This design was run with a modified .lib file in place of the original IHP SG13G2 PDK's. Gate delays, capacitances and power were changed (see the excerpt below), so these are not the results of the original IHP SG13G2. The PDK's .lef, .gds and wire RC files are unchanged.

### src/rtl/apb_mem_pkg.sv
// Shared types and constants for the APB memory completer.
// The APB_SLV_PSTRB_EN macro enables byte-strobe writes in the interface and top level.
package apb_mem_pkg;

   typedef enum logic [1:0] {
      IDLE,
      WAIT,
      READY
   } state_e;

   localparam int unsigned CNT_W = 4;

   function automatic int unsigned strb_w(input int unsigned data_w);
      return data_w / 8;
   endfunction

endpackage

### src/rtl/apb_mem_if.sv
// APB bus bundle between the bridge decoder (master) and one memory completer (slave).
// PSTRB exists only when APB_SLV_PSTRB_EN is defined.
interface apb_mem_if
   import apb_mem_pkg::*;
#(
   parameter int unsigned DATA_W = 32,
   parameter int unsigned ADDR_W = 8
) ();

   logic                        PSEL;
   logic                        PENABLE;
   logic                        PWRITE;
   logic [ADDR_W-1:0]           PADDR;
   logic [DATA_W-1:0]           PWDATA;
`ifdef APB_SLV_PSTRB_EN
   logic [strb_w(DATA_W)-1:0]   PSTRB;
`endif
   logic [DATA_W-1:0]           PRDATA;
   logic                        PREADY;
   logic                        PSLVERR;

   modport master (
      output PSEL, PENABLE, PWRITE, PADDR, PWDATA,
`ifdef APB_SLV_PSTRB_EN
             PSTRB,
`endif
      input  PRDATA, PREADY, PSLVERR
   );

   modport slave (
      input  PSEL, PENABLE, PWRITE, PADDR, PWDATA,
`ifdef APB_SLV_PSTRB_EN
             PSTRB,
`endif
      output PRDATA, PREADY, PSLVERR
   );

endinterface

### src/rtl/apb_mem_array.sv
// DEPTH x DATA_W register-file storage: asynchronous read, byte-enabled synchronous write.
// Contents are never reset.
module apb_mem_array
   import apb_mem_pkg::*;
#(
   parameter int unsigned DATA_W = 32,
   parameter int unsigned DEPTH  = 64,
   parameter int unsigned IDX_W  = 6
) (
   input  logic                      clk,
   input  logic                      i_we,
   input  logic [IDX_W-1:0]          i_addr,
   input  logic [strb_w(DATA_W)-1:0] i_be,
   input  logic [DATA_W-1:0]         i_wdata,
   output logic [DATA_W-1:0]         o_rdata
);

   localparam int unsigned STRB_W = strb_w(DATA_W);

   logic [DATA_W-1:0] r_mem [DEPTH];

   assign o_rdata = r_mem[i_addr];

   always_ff @(posedge clk) begin
      if (i_we) begin
         for (int unsigned b = 0; b < STRB_W; b++) begin
            if (i_be[b]) r_mem[i_addr][b*8 +: 8] <= i_wdata[b*8 +: 8];
         end
      end
   end

endmodule

### src/rtl/apb_mem_slave.sv
// APB completer with register-file storage, WAIT_STATES wait cycles and out-of-range errors.
// Define APB_SLV_PSTRB_EN for byte-strobe writes and strobe-qualified read errors.
module apb_mem_slave
   import apb_mem_pkg::*;
#(
   parameter int unsigned DATA_W      = 32,
   parameter int unsigned ADDR_W      = 8,
   parameter int unsigned DEPTH       = 64,
   parameter int unsigned WAIT_STATES = 0
) (
   input  logic      clk,
   input  logic      reset,
   apb_mem_if.slave  s_apb
);

   localparam int unsigned       STRB_W  = strb_w(DATA_W);
   localparam int unsigned       IDX_W   = (DEPTH > 1) ? $clog2(DEPTH) : 1;
   localparam logic [CNT_W-1:0]  WS      = CNT_W'(WAIT_STATES);
   localparam logic [ADDR_W:0]   DEPTH_L = (ADDR_W + 1)'(DEPTH);

   state_e             r_state;
   logic [CNT_W-1:0]   r_cnt;
   logic               r_pready;
   logic               r_pslverr;
   logic [DATA_W-1:0]  r_prdata;

   logic               w_setup;
   logic               w_in_range;
   logic               w_err;
   logic               w_enter_ready;
   logic               w_we;
   logic [STRB_W-1:0]  w_be;
   logic [IDX_W-1:0]   w_idx;
   logic [DATA_W-1:0]  w_rdata;

   assign w_setup    = s_apb.PSEL && !s_apb.PENABLE;
   assign w_in_range = {1'b0, s_apb.PADDR} < DEPTH_L;
   assign w_idx      = s_apb.PADDR[IDX_W-1:0];

`ifdef APB_SLV_PSTRB_EN
   assign w_be  = s_apb.PSTRB;
   assign w_err = !w_in_range || (!s_apb.PWRITE && (s_apb.PSTRB != '0));
`else
   assign w_be  = '1;
   assign w_err = !w_in_range;
`endif

   // Completion is decided one edge early so PREADY/PSLVERR/PRDATA can all be registered.
   assign w_enter_ready = ((r_state == IDLE) && w_setup && (WS == '0)) ||
                          ((r_state == WAIT) && s_apb.PSEL && (r_cnt == CNT_W'(1)));

   // Error transfers carry PSLVERR through READY, which also blocks the write.
   assign w_we = reset && (r_state == READY) && s_apb.PSEL && s_apb.PENABLE &&
                 s_apb.PWRITE && !r_pslverr;

   always_ff @(posedge clk) begin
      if (!reset) begin
         r_state   <= IDLE;
         r_cnt     <= '0;
         r_pready  <= 1'b0;
         r_pslverr <= 1'b0;
         r_prdata  <= '0;
      end else begin
         case (r_state)
            IDLE: begin
               if (w_setup) begin
                  r_cnt   <= WS;
                  r_state <= (WS == '0) ? READY : WAIT;
               end
            end
            WAIT: begin
               if (!s_apb.PSEL) begin
                  r_cnt   <= '0;
                  r_state <= IDLE;
               end else begin
                  r_cnt <= r_cnt - 1'b1;
                  if (r_cnt == CNT_W'(1)) r_state <= READY;
               end
            end
            READY:   r_state <= IDLE;
            default: r_state <= IDLE;
         endcase

         r_pready  <= w_enter_ready;
         r_pslverr <= w_enter_ready && w_err;
         if (w_enter_ready) begin
            if (w_err)              r_prdata <= '0;
            else if (!s_apb.PWRITE) r_prdata <= w_rdata;
         end
      end
   end

   apb_mem_array #(
      .DATA_W (DATA_W),
      .DEPTH  (DEPTH),
      .IDX_W  (IDX_W)
   ) u_array (
      .clk     (clk),
      .i_we    (w_we),
      .i_addr  (w_idx),
      .i_be    (w_be),
      .i_wdata (s_apb.PWDATA),
      .o_rdata (w_rdata)
   );

   assign s_apb.PREADY  = r_pready;
   assign s_apb.PSLVERR = r_pslverr;
   assign s_apb.PRDATA  = r_prdata;

endmodule

### src/flat_wrapper.sv
// flat-port wrapper written by rule: the top's interface ports become plain ports
module apb_mem_slave_flat import apb_mem_pkg::*;
#(
   parameter int unsigned DATA_W      = 32,
   parameter int unsigned ADDR_W      = 8,
   parameter int unsigned DEPTH       = 64,
   parameter int unsigned WAIT_STATES = 0
)
  (clk, reset, s_apb_PSEL, s_apb_PENABLE, s_apb_PWRITE, s_apb_PADDR, s_apb_PWDATA, s_apb_PRDATA, s_apb_PREADY, s_apb_PSLVERR);
  apb_mem_if #(.DATA_W(DATA_W), .ADDR_W(ADDR_W)) s_apb_i ();
  input  logic clk;
  input  logic reset;
  input wire logic [$bits(s_apb_i.PSEL)-1:0] s_apb_PSEL;
  input wire logic [$bits(s_apb_i.PENABLE)-1:0] s_apb_PENABLE;
  input wire logic [$bits(s_apb_i.PWRITE)-1:0] s_apb_PWRITE;
  input wire logic [$bits(s_apb_i.PADDR)-1:0] s_apb_PADDR;
  input wire logic [$bits(s_apb_i.PWDATA)-1:0] s_apb_PWDATA;
  output wire logic [$bits(s_apb_i.PRDATA)-1:0] s_apb_PRDATA;
  output wire logic [$bits(s_apb_i.PREADY)-1:0] s_apb_PREADY;
  output wire logic [$bits(s_apb_i.PSLVERR)-1:0] s_apb_PSLVERR;
  assign s_apb_i.PSEL = s_apb_PSEL;
  assign s_apb_i.PENABLE = s_apb_PENABLE;
  assign s_apb_i.PWRITE = s_apb_PWRITE;
  assign s_apb_i.PADDR = s_apb_PADDR;
  assign s_apb_i.PWDATA = s_apb_PWDATA;
  assign s_apb_PRDATA = s_apb_i.PRDATA;
  assign s_apb_PREADY = s_apb_i.PREADY;
  assign s_apb_PSLVERR = s_apb_i.PSLVERR;
  apb_mem_slave #(.DATA_W(DATA_W), .ADDR_W(ADDR_W), .DEPTH(DEPTH), .WAIT_STATES(WAIT_STATES)) u_core (.clk(clk), .reset(reset), .s_apb(s_apb_i));
endmodule
### config.mk
export PLATFORM = ihp-sg13g2
export DESIGN_NAME = apb_mem_slave_flat
export DESIGN_NICKNAME = d
export VERILOG_FILES = /design/src/rtl/apb_mem_pkg.sv /design/src/rtl/apb_mem_if.sv /design/src/rtl/apb_mem_array.sv /design/src/rtl/apb_mem_slave.sv /design/src/flat_wrapper.sv
export SDC_FILE = /design/constraint.sdc
export NUM_CORES = 2
export LEC_CHECK = 0
export ABC_AREA = 1
export ABC_CLOCK_PERIOD_IN_PS = 4100
export BUFFER_PORTS_ARGS = -buffer_cell sg13g2_buf_2
export CORE_UTILIZATION = 30
export CTS_CLUSTER_SIZE = 8
export DETAILED_ROUTE_END_ITERATION = 10
export LIB_FILES = /design/modified/sg13g2_stdcell_typ_1p20V_25C.lib
export PLACE_DENSITY_LB_ADDON = 0.15
export SLEW_MARGIN = 20
export SYNTH_ARGS = -nofsm -noshare
export SYNTH_HDL_FRONTEND = slang
export SYNTH_SLANG_ARGS = --single-unit
### constraint.sdc
create_clock -name clk -period 4.1 [get_ports clk]
set_input_delay 0.205 -clock clk [delete_from_list [all_inputs] [get_ports clk]]
set_output_delay 0.205 -clock clk [all_outputs]
set_load 0.1 [all_outputs]
### ihp-sg13g2_excerpts/config.mk
# Some lines of ihp-sg13g2/config.mk
# A value set with ?= is a default, which the design's own settings replace.
export DONT_USE_CELLS += \
sg13g2_lgcp_1 \
sg13g2_sighold \
sg13g2_slgcp_1 \
sg13g2_dfrbp_2
export IO_PLACER_V ?= Metal2
export IO_PLACER_H ?= Metal3
export MIN_ROUTING_LAYER    ?= Metal2
export MAX_ROUTING_LAYER    ?= Metal5
### ihp-sg13g2_excerpts/tech.lef
# Some lines of ihp-sg13g2/lef/sg13g2_tech.lef
LAYER Metal1
  TYPE ROUTING ;
  DIRECTION HORIZONTAL ;
  PITCH 0.42 ;
  WIDTH 0.16 ;
END Metal1
LAYER Metal2
  TYPE ROUTING ;
  DIRECTION VERTICAL ;
  PITCH 0.48 ;
  WIDTH 0.20 ;
END Metal2
LAYER Metal3
  TYPE ROUTING ;
  DIRECTION HORIZONTAL ;
  PITCH 0.42 ;
  WIDTH 0.20 ;
END Metal3
LAYER Metal4
  TYPE ROUTING ;
  DIRECTION VERTICAL ;
  PITCH 0.48 ;
  WIDTH 0.20 ;
END Metal4
LAYER Metal5
  TYPE ROUTING ;
  DIRECTION HORIZONTAL ;
  PITCH 0.42 ;
  WIDTH 0.20 ;
END Metal5
# Some lines of ihp-sg13g2/lef/sg13g2_stdcell.lef
SITE CoreSite
  CLASS CORE ;
  SIZE 0.48 BY 3.78 ;
END CoreSite
### ihp-sg13g2_excerpts/setRC.tcl
# Some lines of ihp-sg13g2/setRC.tcl
# Resistance in kohm and capacitance in pF, per um of wire. Final timing uses extracted values instead.
set_layer_rc -layer Metal2 -resistance 2.53519E-03 -capacitance 1.69121E-04
set_layer_rc -layer Metal3 -resistance 1.54329E-03 -capacitance 1.82832E-04
set_layer_rc -layer Metal4 -resistance 6.31424E-04 -capacitance 1.66454E-04
set_layer_rc -layer Metal5 -resistance 6.84051E-04 -capacitance 8.57431E-05
set_wire_rc -signal -resistance 2.07259E-03 -capacitance 1.73072E-04
set_wire_rc -clock -resistance 2.48603E-03 -capacitance 1.44812E-04
### ihp-sg13g2_excerpts/modified/cells.lib
/* modified .lib: these are not the original PDK's values */
/* An excerpt, not the whole library; the values are the modified ones that the flow read. Cells:
   for some kinds of gate, the type with the most total area after synthesis. Some cells of the
   worst setup path after synthesis are included. Some of that path's arcs have their delay table,
   with only the index points near the path's slews and loads. The other tables are samples, cut to
   their first index points. Everything else is left out. */
/* /design/modified/sg13g2_stdcell_typ_1p20V_25C.lib (modified) */
library (sg13g2_stdcell_typ_1p20V_25C) {
  delay_model : table_lookup;
  capacitive_load_unit (1,pf);
  leakage_power_unit : "1pW";
  time_unit : "1ns";
  voltage_unit : "1V";
  nom_voltage : 1.2;
  power_lut_template (POWER_7x7ds1) {
    variable_1 : input_transition_time;
    variable_2 : total_output_net_capacitance;
  }
  lu_table_template (TIMING_DELAY_7x7ds1) {
    variable_1 : input_net_transition;
    variable_2 : total_output_net_capacitance;
  }
  power_lut_template (passive_POWER_7x1ds1) {
    variable_1 : input_transition_time;
  }
  cell (sg13g2_buf_8) {
    area : 23.5872;
    cell_leakage_power : 484.883;
    pin (X) {
      direction : "output";
      function : "A";
      max_capacitance : 2.4;
      timing () {
        related_pin : "A";
        timing_sense : positive_unate;
        timing_type : combinational;
        cell_fall (TIMING_DELAY_7x7ds1) {
          index_1 ("0.0186, 0.0966, 0.174");
          index_2 ("0.001, 0.1872, 0.312");
          values ( \
            "0.117256, 0.239166, 0.305602", \
            "0.186368, 0.310529, 0.377076", \
            "0.232383, 0.360568, 0.427143" \
          );
        }
      }
    }
    pin (A) {
      direction : "input";
      capacitance : 0.00633868;
    }
  }
  cell (sg13g2_dfrbpq_1) {
    area : 48.9888;
    cell_leakage_power : 352.256;
    pin (Q) {
      direction : "output";
      function : "IQ";
      max_capacitance : 0.3;
      timing () {
        related_pin : "CLK";
        timing_sense : non_unate;
        timing_type : rising_edge;
        cell_fall (TIMING_DELAY_7x7ds1) {
          index_1 ("0.0186, 0.0966, 0.174");
          index_2 ("0.0648, 0.108");
          values ( \
            "0.553581, 0.729474", \
            "0.62321, 0.798825", \
            "0.669574, 0.845184" \
          );
        }
      }
    }
    pin (CLK) {
      direction : "input";
      capacitance : 0.00204956;
      internal_power () {
        rise_power (passive_POWER_7x1ds1) {
          index_1 ("0.0186, 0.0966");
          values ( \
            "0.0109363, 0.0105539" \
          );
        }
      }
    }
    pin (D) {
      direction : "input";
      capacitance : 0.00105052;
    }
    pin (RESET_B) {
      direction : "input";
      capacitance : 0.00376413;
    }
    ff (IQ,IQN) {
      clear : "RESET_B'";
      clocked_on : "CLK";
      next_state : "D";
    }
  }
  cell (sg13g2_inv_1) {
    area : 5.4432;
    cell_leakage_power : 33.3917;
    pin (Y) {
      direction : "output";
      function : "!(A)";
      max_capacitance : 0.3;
      timing () {
        related_pin : "A";
        timing_sense : negative_unate;
        timing_type : combinational;
        cell_rise (TIMING_DELAY_7x7ds1) {
          index_1 ("0.0186, 0.0966");
          index_2 ("0.001, 0.0234, 0.039");
          values ( \
            "0.0298188, 0.123101, 0.185799", \
            "0.0577584, 0.1847, 0.249896" \
          );
        }
      }
    }
    pin (A) {
      direction : "input";
      capacitance : 0.00260938;
    }
  }
  cell (sg13g2_nand2_1) {
    area : 7.2576;
    cell_leakage_power : 55.247;
    pin (Y) {
      direction : "output";
      function : "!(A*B)";
      max_capacitance : 0.3;
      internal_power () {
        related_pin : "B";
        rise_power (POWER_7x7ds1) {
          index_1 ("0.0186, 0.0966, 0.174");
          index_2 ("0.001, 0.0234");
          values ( \
            "0.00164961, 0.00177438", \
            "0.0015206, 0.00165926", \
            "0.00161898, 0.00160711" \
          );
        }
      }
    }
    pin (A) {
      direction : "input";
      capacitance : 0.00199129;
    }
    pin (B) {
      direction : "input";
      capacitance : 0.0020549;
    }
  }
  cell (sg13g2_nand3_1) {
    area : 9.072;
    pin (Y) {
      direction : "output";
      function : "!(A*B*C)";
      max_capacitance : 0.3;
      timing () {
        related_pin : "A";
        timing_sense : negative_unate;
        timing_type : combinational;
        cell_fall (TIMING_DELAY_7x7ds1) {
          index_1 ("0.0966, 0.174, 0.3294");
          index_2 ("0.001, 0.0234, 0.039");
          values ( \
            "0.0701148, 0.219252, 0.313781", \
            "0.0864895, 0.254852, 0.351252", \
            "0.109227, 0.314319, 0.420285" \
          );
        }
      }
    }
    pin (A) {
      direction : "input";
      capacitance : 0.00198704;
    }
    pin (B) {
      direction : "input";
      capacitance : 0.00207655;
    }
    pin (C) {
      direction : "input";
      capacitance : 0.00205563;
    }
  }
  cell (sg13g2_nor2_1) {
    area : 7.2576;
    cell_leakage_power : 43.9495;
    pin (Y) {
      direction : "output";
      function : "!(A+B)";
      max_capacitance : 0.3;
    }
    pin (A) {
      direction : "input";
      capacitance : 0.00319271;
    }
    pin (B) {
      direction : "input";
      capacitance : 0.00306501;
    }
  }
  cell (sg13g2_nor3_2) {
    area : 16.3296;
    pin (Y) {
      direction : "output";
      function : "!(A+B+C)";
      max_capacitance : 0.6;
      timing () {
        related_pin : "A";
        timing_sense : negative_unate;
        timing_type : combinational;
        cell_rise (TIMING_DELAY_7x7ds1) {
          index_1 ("0.174, 0.3294, 0.6408");
          index_2 ("0.001, 0.0468");
          values ( \
            "0.163565, 0.482176", \
            "0.191514, 0.540576", \
            "0.222196, 0.637976" \
          );
        }
      }
    }
    pin (A) {
      direction : "input";
      capacitance : 0.00604767;
    }
    pin (B) {
      direction : "input";
      capacitance : 0.00603939;
    }
    pin (C) {
      direction : "input";
      capacitance : 0.00585044;
    }
  }
  cell (sg13g2_o21ai_1) {
    area : 9.072;
    cell_leakage_power : 78.5168;
    pin (Y) {
      direction : "output";
      function : "!((A1+A2)*B1)";
      max_capacitance : 0.3;
      timing () {
        related_pin : "A2";
        timing_sense : negative_unate;
        timing_type : combinational;
        cell_rise (TIMING_DELAY_7x7ds1) {
          index_1 ("0.0186, 0.0966");
          index_2 ("0.001, 0.0234");
          values ( \
            "0.0766138, 0.283437", \
            "0.115146, 0.33011" \
          );
        }
      }
      internal_power () {
        related_pin : "B1";
        rise_power (POWER_7x7ds1) {
          index_1 ("0.0186, 0.0966, 0.174");
          index_2 ("0.001, 0.0234");
          values ( \
            "0.0012946, 0.00168719", \
            "0.00117737, 0.00150676", \
            "0.00129071, 0.00139619" \
          );
        }
      }
    }
    pin (A1) {
      direction : "input";
      capacitance : 0.00259609;
    }
    pin (A2) {
      direction : "input";
      capacitance : 0.00257226;
    }
    pin (B1) {
      direction : "input";
      capacitance : 0.00247142;
    }
  }
  cell (sg13g2_tiehi) {
    area : 7.2576;
    cell_leakage_power : 31.3557;
    pin (L_HI) {
      direction : "output";
      function : "1";
    }
  }
}
Results with the modified .lib:
; After elaboration in Yosys (flattened, before gate mapping)
; Memories as Yosys holds them, arrays and structs flattened.
; Cells that the tools add are included.
[classes]
add_sub_neg = 1
multipliers = 0
div_mod_pow = 0
order_cmp = 1
eq_ne = 6
n_shift = 0
n_mux = 11
bitwise = 0
n_reduce_logical = 19
[ops]
columns = op, count
row1 = $mux 32, 2
row2 = $logic_and 1x1->1, 10
row3 = $lt 8x7->1 const B, 1
row4 = $mux 4, 2
row5 = $pmux 4 s2, 1
row6 = $mux 2, 3
row7 = $reduce_and 2->1, 3
row8 = $eq 4x1->1 const B, 1
row9 = $pmux 2 s2, 1
row10 = $sub 4x1->4 const B, 1
row11 = $logic_not 1->1, 3
row12 = $ne 3x3->1 const B, 1
row13 = $eq 2x1->1 const B, 1
row14 = $eq 2x2->1 const B, 1
row15 = $logic_not 2->1, 1
row16 = $mux 1, 2
row17 = $ne 2x1->1 const B, 1
row18 = $ne 2x2->1 const B, 1
row19 = $reduce_bool 2->1, 1
row20 = $logic_or 1x1->1, 1
[totals]
reg_bits = 40
latch_bits = 0
ramBits = 2048
mem_bits_ro = 0
inputBits = 45
out_inout_bits = 34
wordCells = 44
n_memories = 1
[memory_table]
columns = memory, words, word_bits, read_ports, rd_clocked_by_memory_dff, wr, line
row1 = u_core.u_array.r_mem, 64, 32, 1, 0, 1, apb_mem_array.sv:20  ; logic [DATA_W-1:0] r_mem [DEPTH];

; Logic depth before layout (Yosys ltp)
[depth]
word_depth = 8
depth_mapped = 19
mapped_depth_nobuf = 15

; Modules after synthesis
; Synthesis repeated with hierarchy kept, for this count alone.
[hier_totals]
cells_unflattened = 12495
area_unflattened_um2 = 202791.9
[modules_own_cells]
columns = module, n_inst, cells_per_inst, area_per_inst_um2, seq_area_each_um2
row1 = apb_mem_array, 1, 12231, 199144.9, 100329.1
row2 = apb_mem_slave, 1, 264, 3646.9, 1714.6

; Worst setup path after synthesis
; Ideal clock, no wire load.
[synth_timing]
path_kind = reg-to-reg
start = register u_core.r_pslverr, in the netlist u_core.s_apb.PSLVERR
end = memory u_core.u_array.r_mem[54][10]
setup_ps = 249
arrival_ps = 2290
t_required_ps = 3851
setup_slack_ps = 1560
path_stages_with_launch = 11
path_buffers = 5
period_less_slack_ps = 2540
path_cell_list = dfrbpq_1 > nor3_2 > nand3_1 > buf_8 > nor4_2 > buf_8 > nand2_2 > buf_8 > buf_16 > buf_16 > o21ai_1
[synth_via]
elab_chain_cells = 4
[synth_lines]
columns = item, line
row1 = start: declaration, apb_mem_slave.sv:24  ; logic r_pslverr;
row2 = start signal: assignment, apb_mem_slave.sv:85  ; r_pslverr <= w_enter_ready && w_err;
row3 = $logic_not 1->1, apb_mem_slave.sv:54  ; s_apb.PWRITE && !r_pslverr;
row4 = $logic_and 1x1->1, apb_mem_slave.sv:54
row5 = $mux 1, apb_mem_array.sv:25  ; if (i_we) begin
row6 = $mux 1 (implied by the code), apb_mem_array.sv:27  ; if (i_be[b]) r_mem[i_addr][b*8 +: 8] <= i_wdata[b*8 +: 8];
row7 = end: declaration, apb_mem_array.sv:20
; Every way passes these cells.

; Final worst setup path
[layout_timing]
start = input s_apb_PADDR[4]
end = register u_core.r_prdata[11], in the netlist u_core.s_apb.PRDATA[11]
[layout_via]
elab_chain_cells = 3
elab_cells_between_ends = 6
classes_between = 1 x order compare / 1 x eq/ne / 2 x mux / 1 x reduce/logical / 1 x memory
[layout_lines]
columns = item, line
row1 = start: declaration, flat_wrapper.sv:16  ; input wire logic [$bits(s_apb_i.PADDR)-1:0] s_apb_PADDR;
row2 = $mem_v2 64x32 or $lt 8x7->1 (tied branches), --
row3 = $mux 32 or $ne 2x2->1 (tied branches), --
row4 = $mux 32 or $reduce_and 2->1 (tied branches), --
row5 = end signal: assignment, apb_mem_slave.sv:88  ; else if (!s_apb.PWRITE) r_prdata <= w_rdata;
row6 = end: declaration, apb_mem_slave.sv:25  ; logic [DATA_W-1:0] r_prdata;
; Several ways; a longest one is shown, not always the timed one. The select of a mux whose other input is x is not followed.
; A chain may end at the register's enable or synchronous reset.

; Cells and area after synthesis, for the excerpt's cell types
[synth_cells_by_type]
columns = cell_type, count, area_um2
row1 = dfrbpq_1, 2083, 102043.7
row2 = nand2_1, 4288, 31120.6
row3 = o21ai_1, 2049, 18588.5
row4 = buf_8, 523, 12336.1
row5 = nand3_1, 480, 4354.6
row6 = nor2_1, 560, 4064.3
row7 = inv_1, 73, 397.4
row8 = nor3_2, 2, 32.7
row9 = tiehi, 1, 7.3
row10 = types not in the excerpt (12), 2136, 29750.7
row11 = all cells, 12195, 202695.7

; Slew, load and delay along the worst setup path after synthesis
; Ideal clock, no wire load.
[synth_path_start]
path_kind = reg-to-reg
launch_clock_arrival_ns = 0.0000
[synth_path_arcs]
columns = cell_type, arc, edges, input_transition_ns, fanout, load_pF, cell_delay_ns
row1 = dfrbpq_1, CLK to Q, rise to fall, 0.0000, 2, 0.1061, 0.7053
row2 = nor3_2, A to Y, fall to rise, 0.5991, 1, 0.0020, 0.2271
row3 = nand3_1, A to Y, rise to fall, 0.1523, 1, 0.0062, 0.1200
row4 = buf_8, A to X, fall to fall, 0.0972, 8, 0.0455, 0.2164
row5 = nor4_2, D to Y, fall to rise, 0.0647, 1, 0.0064, 0.1635
row6 = buf_8, A to X, rise to rise, 0.1783, 8, 0.0314, 0.2449
row7 = nand2_2, A to Y, rise to fall, 0.0674, 1, 0.0062, 0.0544
row8 = buf_8, A to X, fall to fall, 0.0535, 3, 0.0176, 0.1592
row9 = buf_16, A to X, fall to fall, 0.0436, 8, 0.0575, 0.1583
row10 = buf_16, A to X, fall to fall, 0.0510, 10, 0.0243, 0.1538
row11 = o21ai_1, A2 to Y, fall to rise, 0.0403, 1, 0.0010, 0.0877
[synth_path_end]
arrival_ns = 2.2904
t_required_ns = 3.8506
setup_slack_ns = 1.5602

Results with the modified .lib:
==> results.ini <==
[timing]
fin_skew_ns=0.03750
post-route-min-period_ns=3.831
drv_slew=0
tightest_slew_ns=0.9821
setup-tns-final_ns=0
fmax_mhz=261.0
rsz0062_at_grt=false
drv_fanout=11
relSlewSlack=0.6083
period_share=0.9344
finalWorstSetupSlack_ns=0.2690
final-setup-viol-count=0
hold_viol_final=0
timing.hold.ws_ns=0.1614

[clock_network]
cts_resized=0
cts_buffers=330
clk_latency_ns=1.00
tritoncts=done
clk_pin_slew_ns=0.05
htree_levels=6
cts_max_path_buffers=4
clock-sinks=2083
cts_root_buf=buf_16

[pwr]
p_seq_frac=0.633
internal_power_mw=35.96
pwr-share-clk=0.338
power_density_nw_per_um2=190.5
peakVddDrop_uv=13140
p_switching_mw=6.992
pwr-share-comb=0.030
total_leakage_power_nw=15990
switching_share=0.1627

[drt]
avgViaCountPerCell=5.850
drt_iter0_markers=4455
drcViolationCount=0
route.detailed.wl_per_inst_um=35.06
antenna_left=0
dr.pass1.iters=5
wirelength_mm=548.3
vias=91480

[worst_setup_path]
critPathBufInv=9
crit_family=buffers and inverters
cp.arrival_ns=4.58
end_kind=flip-flop
r2r_slack_ns=0.44
crit_fanout=14
slowest_stage=dlygate4sd3_1
cpPeakStageDelay_ns=0.89
path_common_cell=nand2_1
start_kind=input pin
critPathKind=input pin to flip-flop
critPathRequiredTime_ns=4.85
path_cells=dlygate4sd3_1, buf_2, inv_4, nand3_1, dlygate4sd3_1, inv_2, buf_2, buf_1, buf_1, nand2_1, nand2_1, nor2_1, nand2_1, nand2_1, nand2_1, nand2_1, inv_1

[floorplan]
nWellTaps=0
rows=217
die_x_um=857.0
initial_core_util=0.3009
die_area_sq_um=734400
die_h_um=857.0
core_area_sq_um=673700
ios=79

[logic_synthesis]
synth_seq_cells=2083
syn_area_per_cell_sq_um=16.62
synth_cell_types=21
yosysSeqAreaShare=0.5034
synth_area_sq_um=202700
ys_warn_count=1
synthCells=12200

[global_routing]
grt_pass1_vias=91650
track_usage=0.09265
grt_start_max_net_pins=17
grt_pass1_wl_mm=769.1
antenna_found_initial=18
grt-ovfl-total=0

[layout]
final_common_cell=nand2_1
nNetsFinal=15580
drive_gt1_frac=0.05926
mostFrequentLayoutCells=nand2_1 (4288), dfrbpq_1 (2083), tiehi (2083), o21ai_1 (2049), buf_1 (1810)
areaGrowthSynthToFinish_pct=11.25

[run]
max-cap-violations=0

[outcome]
outcome=finished, violations left
failed_checks=max-fanout violations

[placed_design]
place.gp.congestion=0.4624
place_ws_ns=-0.07199
numPortBuffers=78
place_hpwl_mm=430.1

[min_path]
hold_path.class=input pin to flip-flop

==> flip-flops by register name, summed over array words and instances, names as in the netlist <==
signal,flops
u_core.u_array.r_mem,2048
u_core.s_apb.PRDATA,32
u_core.r_state,1
u_core.s_apb.PREADY,1
u_core.s_apb.PSLVERR,1
==> power by group through the flow <==
stage,logic [mW],registers [mW],clock network [mW]
global route,1.47,27.2,15.4
global placement,1.26,27.6,0
finish,1.28,27.2,14.5
floorplan,0.864,27.6,0
CTS,1.27,27.2,14.6
detailed placement,1.25,27.6,0
==> kinds of logic after synthesis <==
family,count (synthesis),synth area share
and+or+nand+nor,6590,0.2631
DFF,2083,0.5034
AOI/OAI and AO/OA,2049,0.09171
buffers and inverters,1472,0.1418
other,1,0.00003581
==> cells in the mapped netlist, drive strengths merged <==
library cell | count | area, sq um
nand3 | 480 | 4355
o21ai | 2049 | 18590
nor2 | 583 | 4315
nor4 | 3 | 65.32
tiehi | 1 | 7.258
nor3 | 2 | 32.66
dfrbpq | 2083 | 102000
nand2 | 4322 | 31490
inv | 90 | 586.1
nand3b | 1 | 12.70
nand4 | 1199 | 13050
buf | 1382 | 28150
==> metal layers <==
layer	wire, um	track usage
Metal5	1184	0.0006226
Metal4	12930	0.0005821
Metal3	265500	0.1653
Metal2	268700	0.2066
==> area by class of cell <==
class                   count  area [sq um]
fillers                 44410        448200
flip-flops and latches   2083        102000
multi-input cells        8639         71910
repair buffers           2306         17930
clock buffers             389         17650
tie cells                2083         15120
inverters                  90         586.1
diodes                     45         244.9
clock inverters             1         10.89
==> per-stage QoR <==
stage	cell area (sq um)	power (mW)	instances	util
finish	225500	42.97	15640	0.3347
global route	225200	44.03	15590	0.3344
CTS	225200	43.06	15590	0.3344
detailed placement	206900	28.85	15160	0.3071
global placement	206900	28.86	15160	0.3071
floorplan	217800	28.46	14280	-
==> repair_timing <==
item / in CTS / in global routing
endpoints found under the setup margin: 0 / 80
setup buffers: 0 / 1
hold endpoints to repair: 238 / 0
hold buffers: 41 / 0
==> worst min-delay path, delay by kind of cell <==
kind,cells,cell delay (ns)
AO/OA/AOI/OAI,1,0.26
buffers and inverters,2,0.56
==> path summary, 6_finish.rpt <==
kind                                from  cells past startpoint                            to
min reg2reg  u_core.u_array.r_mem[47][5]                      2   u_core.u_array.r_mem[47][5]
max                       s_apb_PADDR[4]                     17       u_core.s_apb.PRDATA[11]
max reg2reg         u_core.s_apb.PSLVERR                     10  u_core.u_array.r_mem[31][24]
min                      s_apb_PWDATA[9]                      3   u_core.u_array.r_mem[24][9]
(Power assumes the default switching activity.)
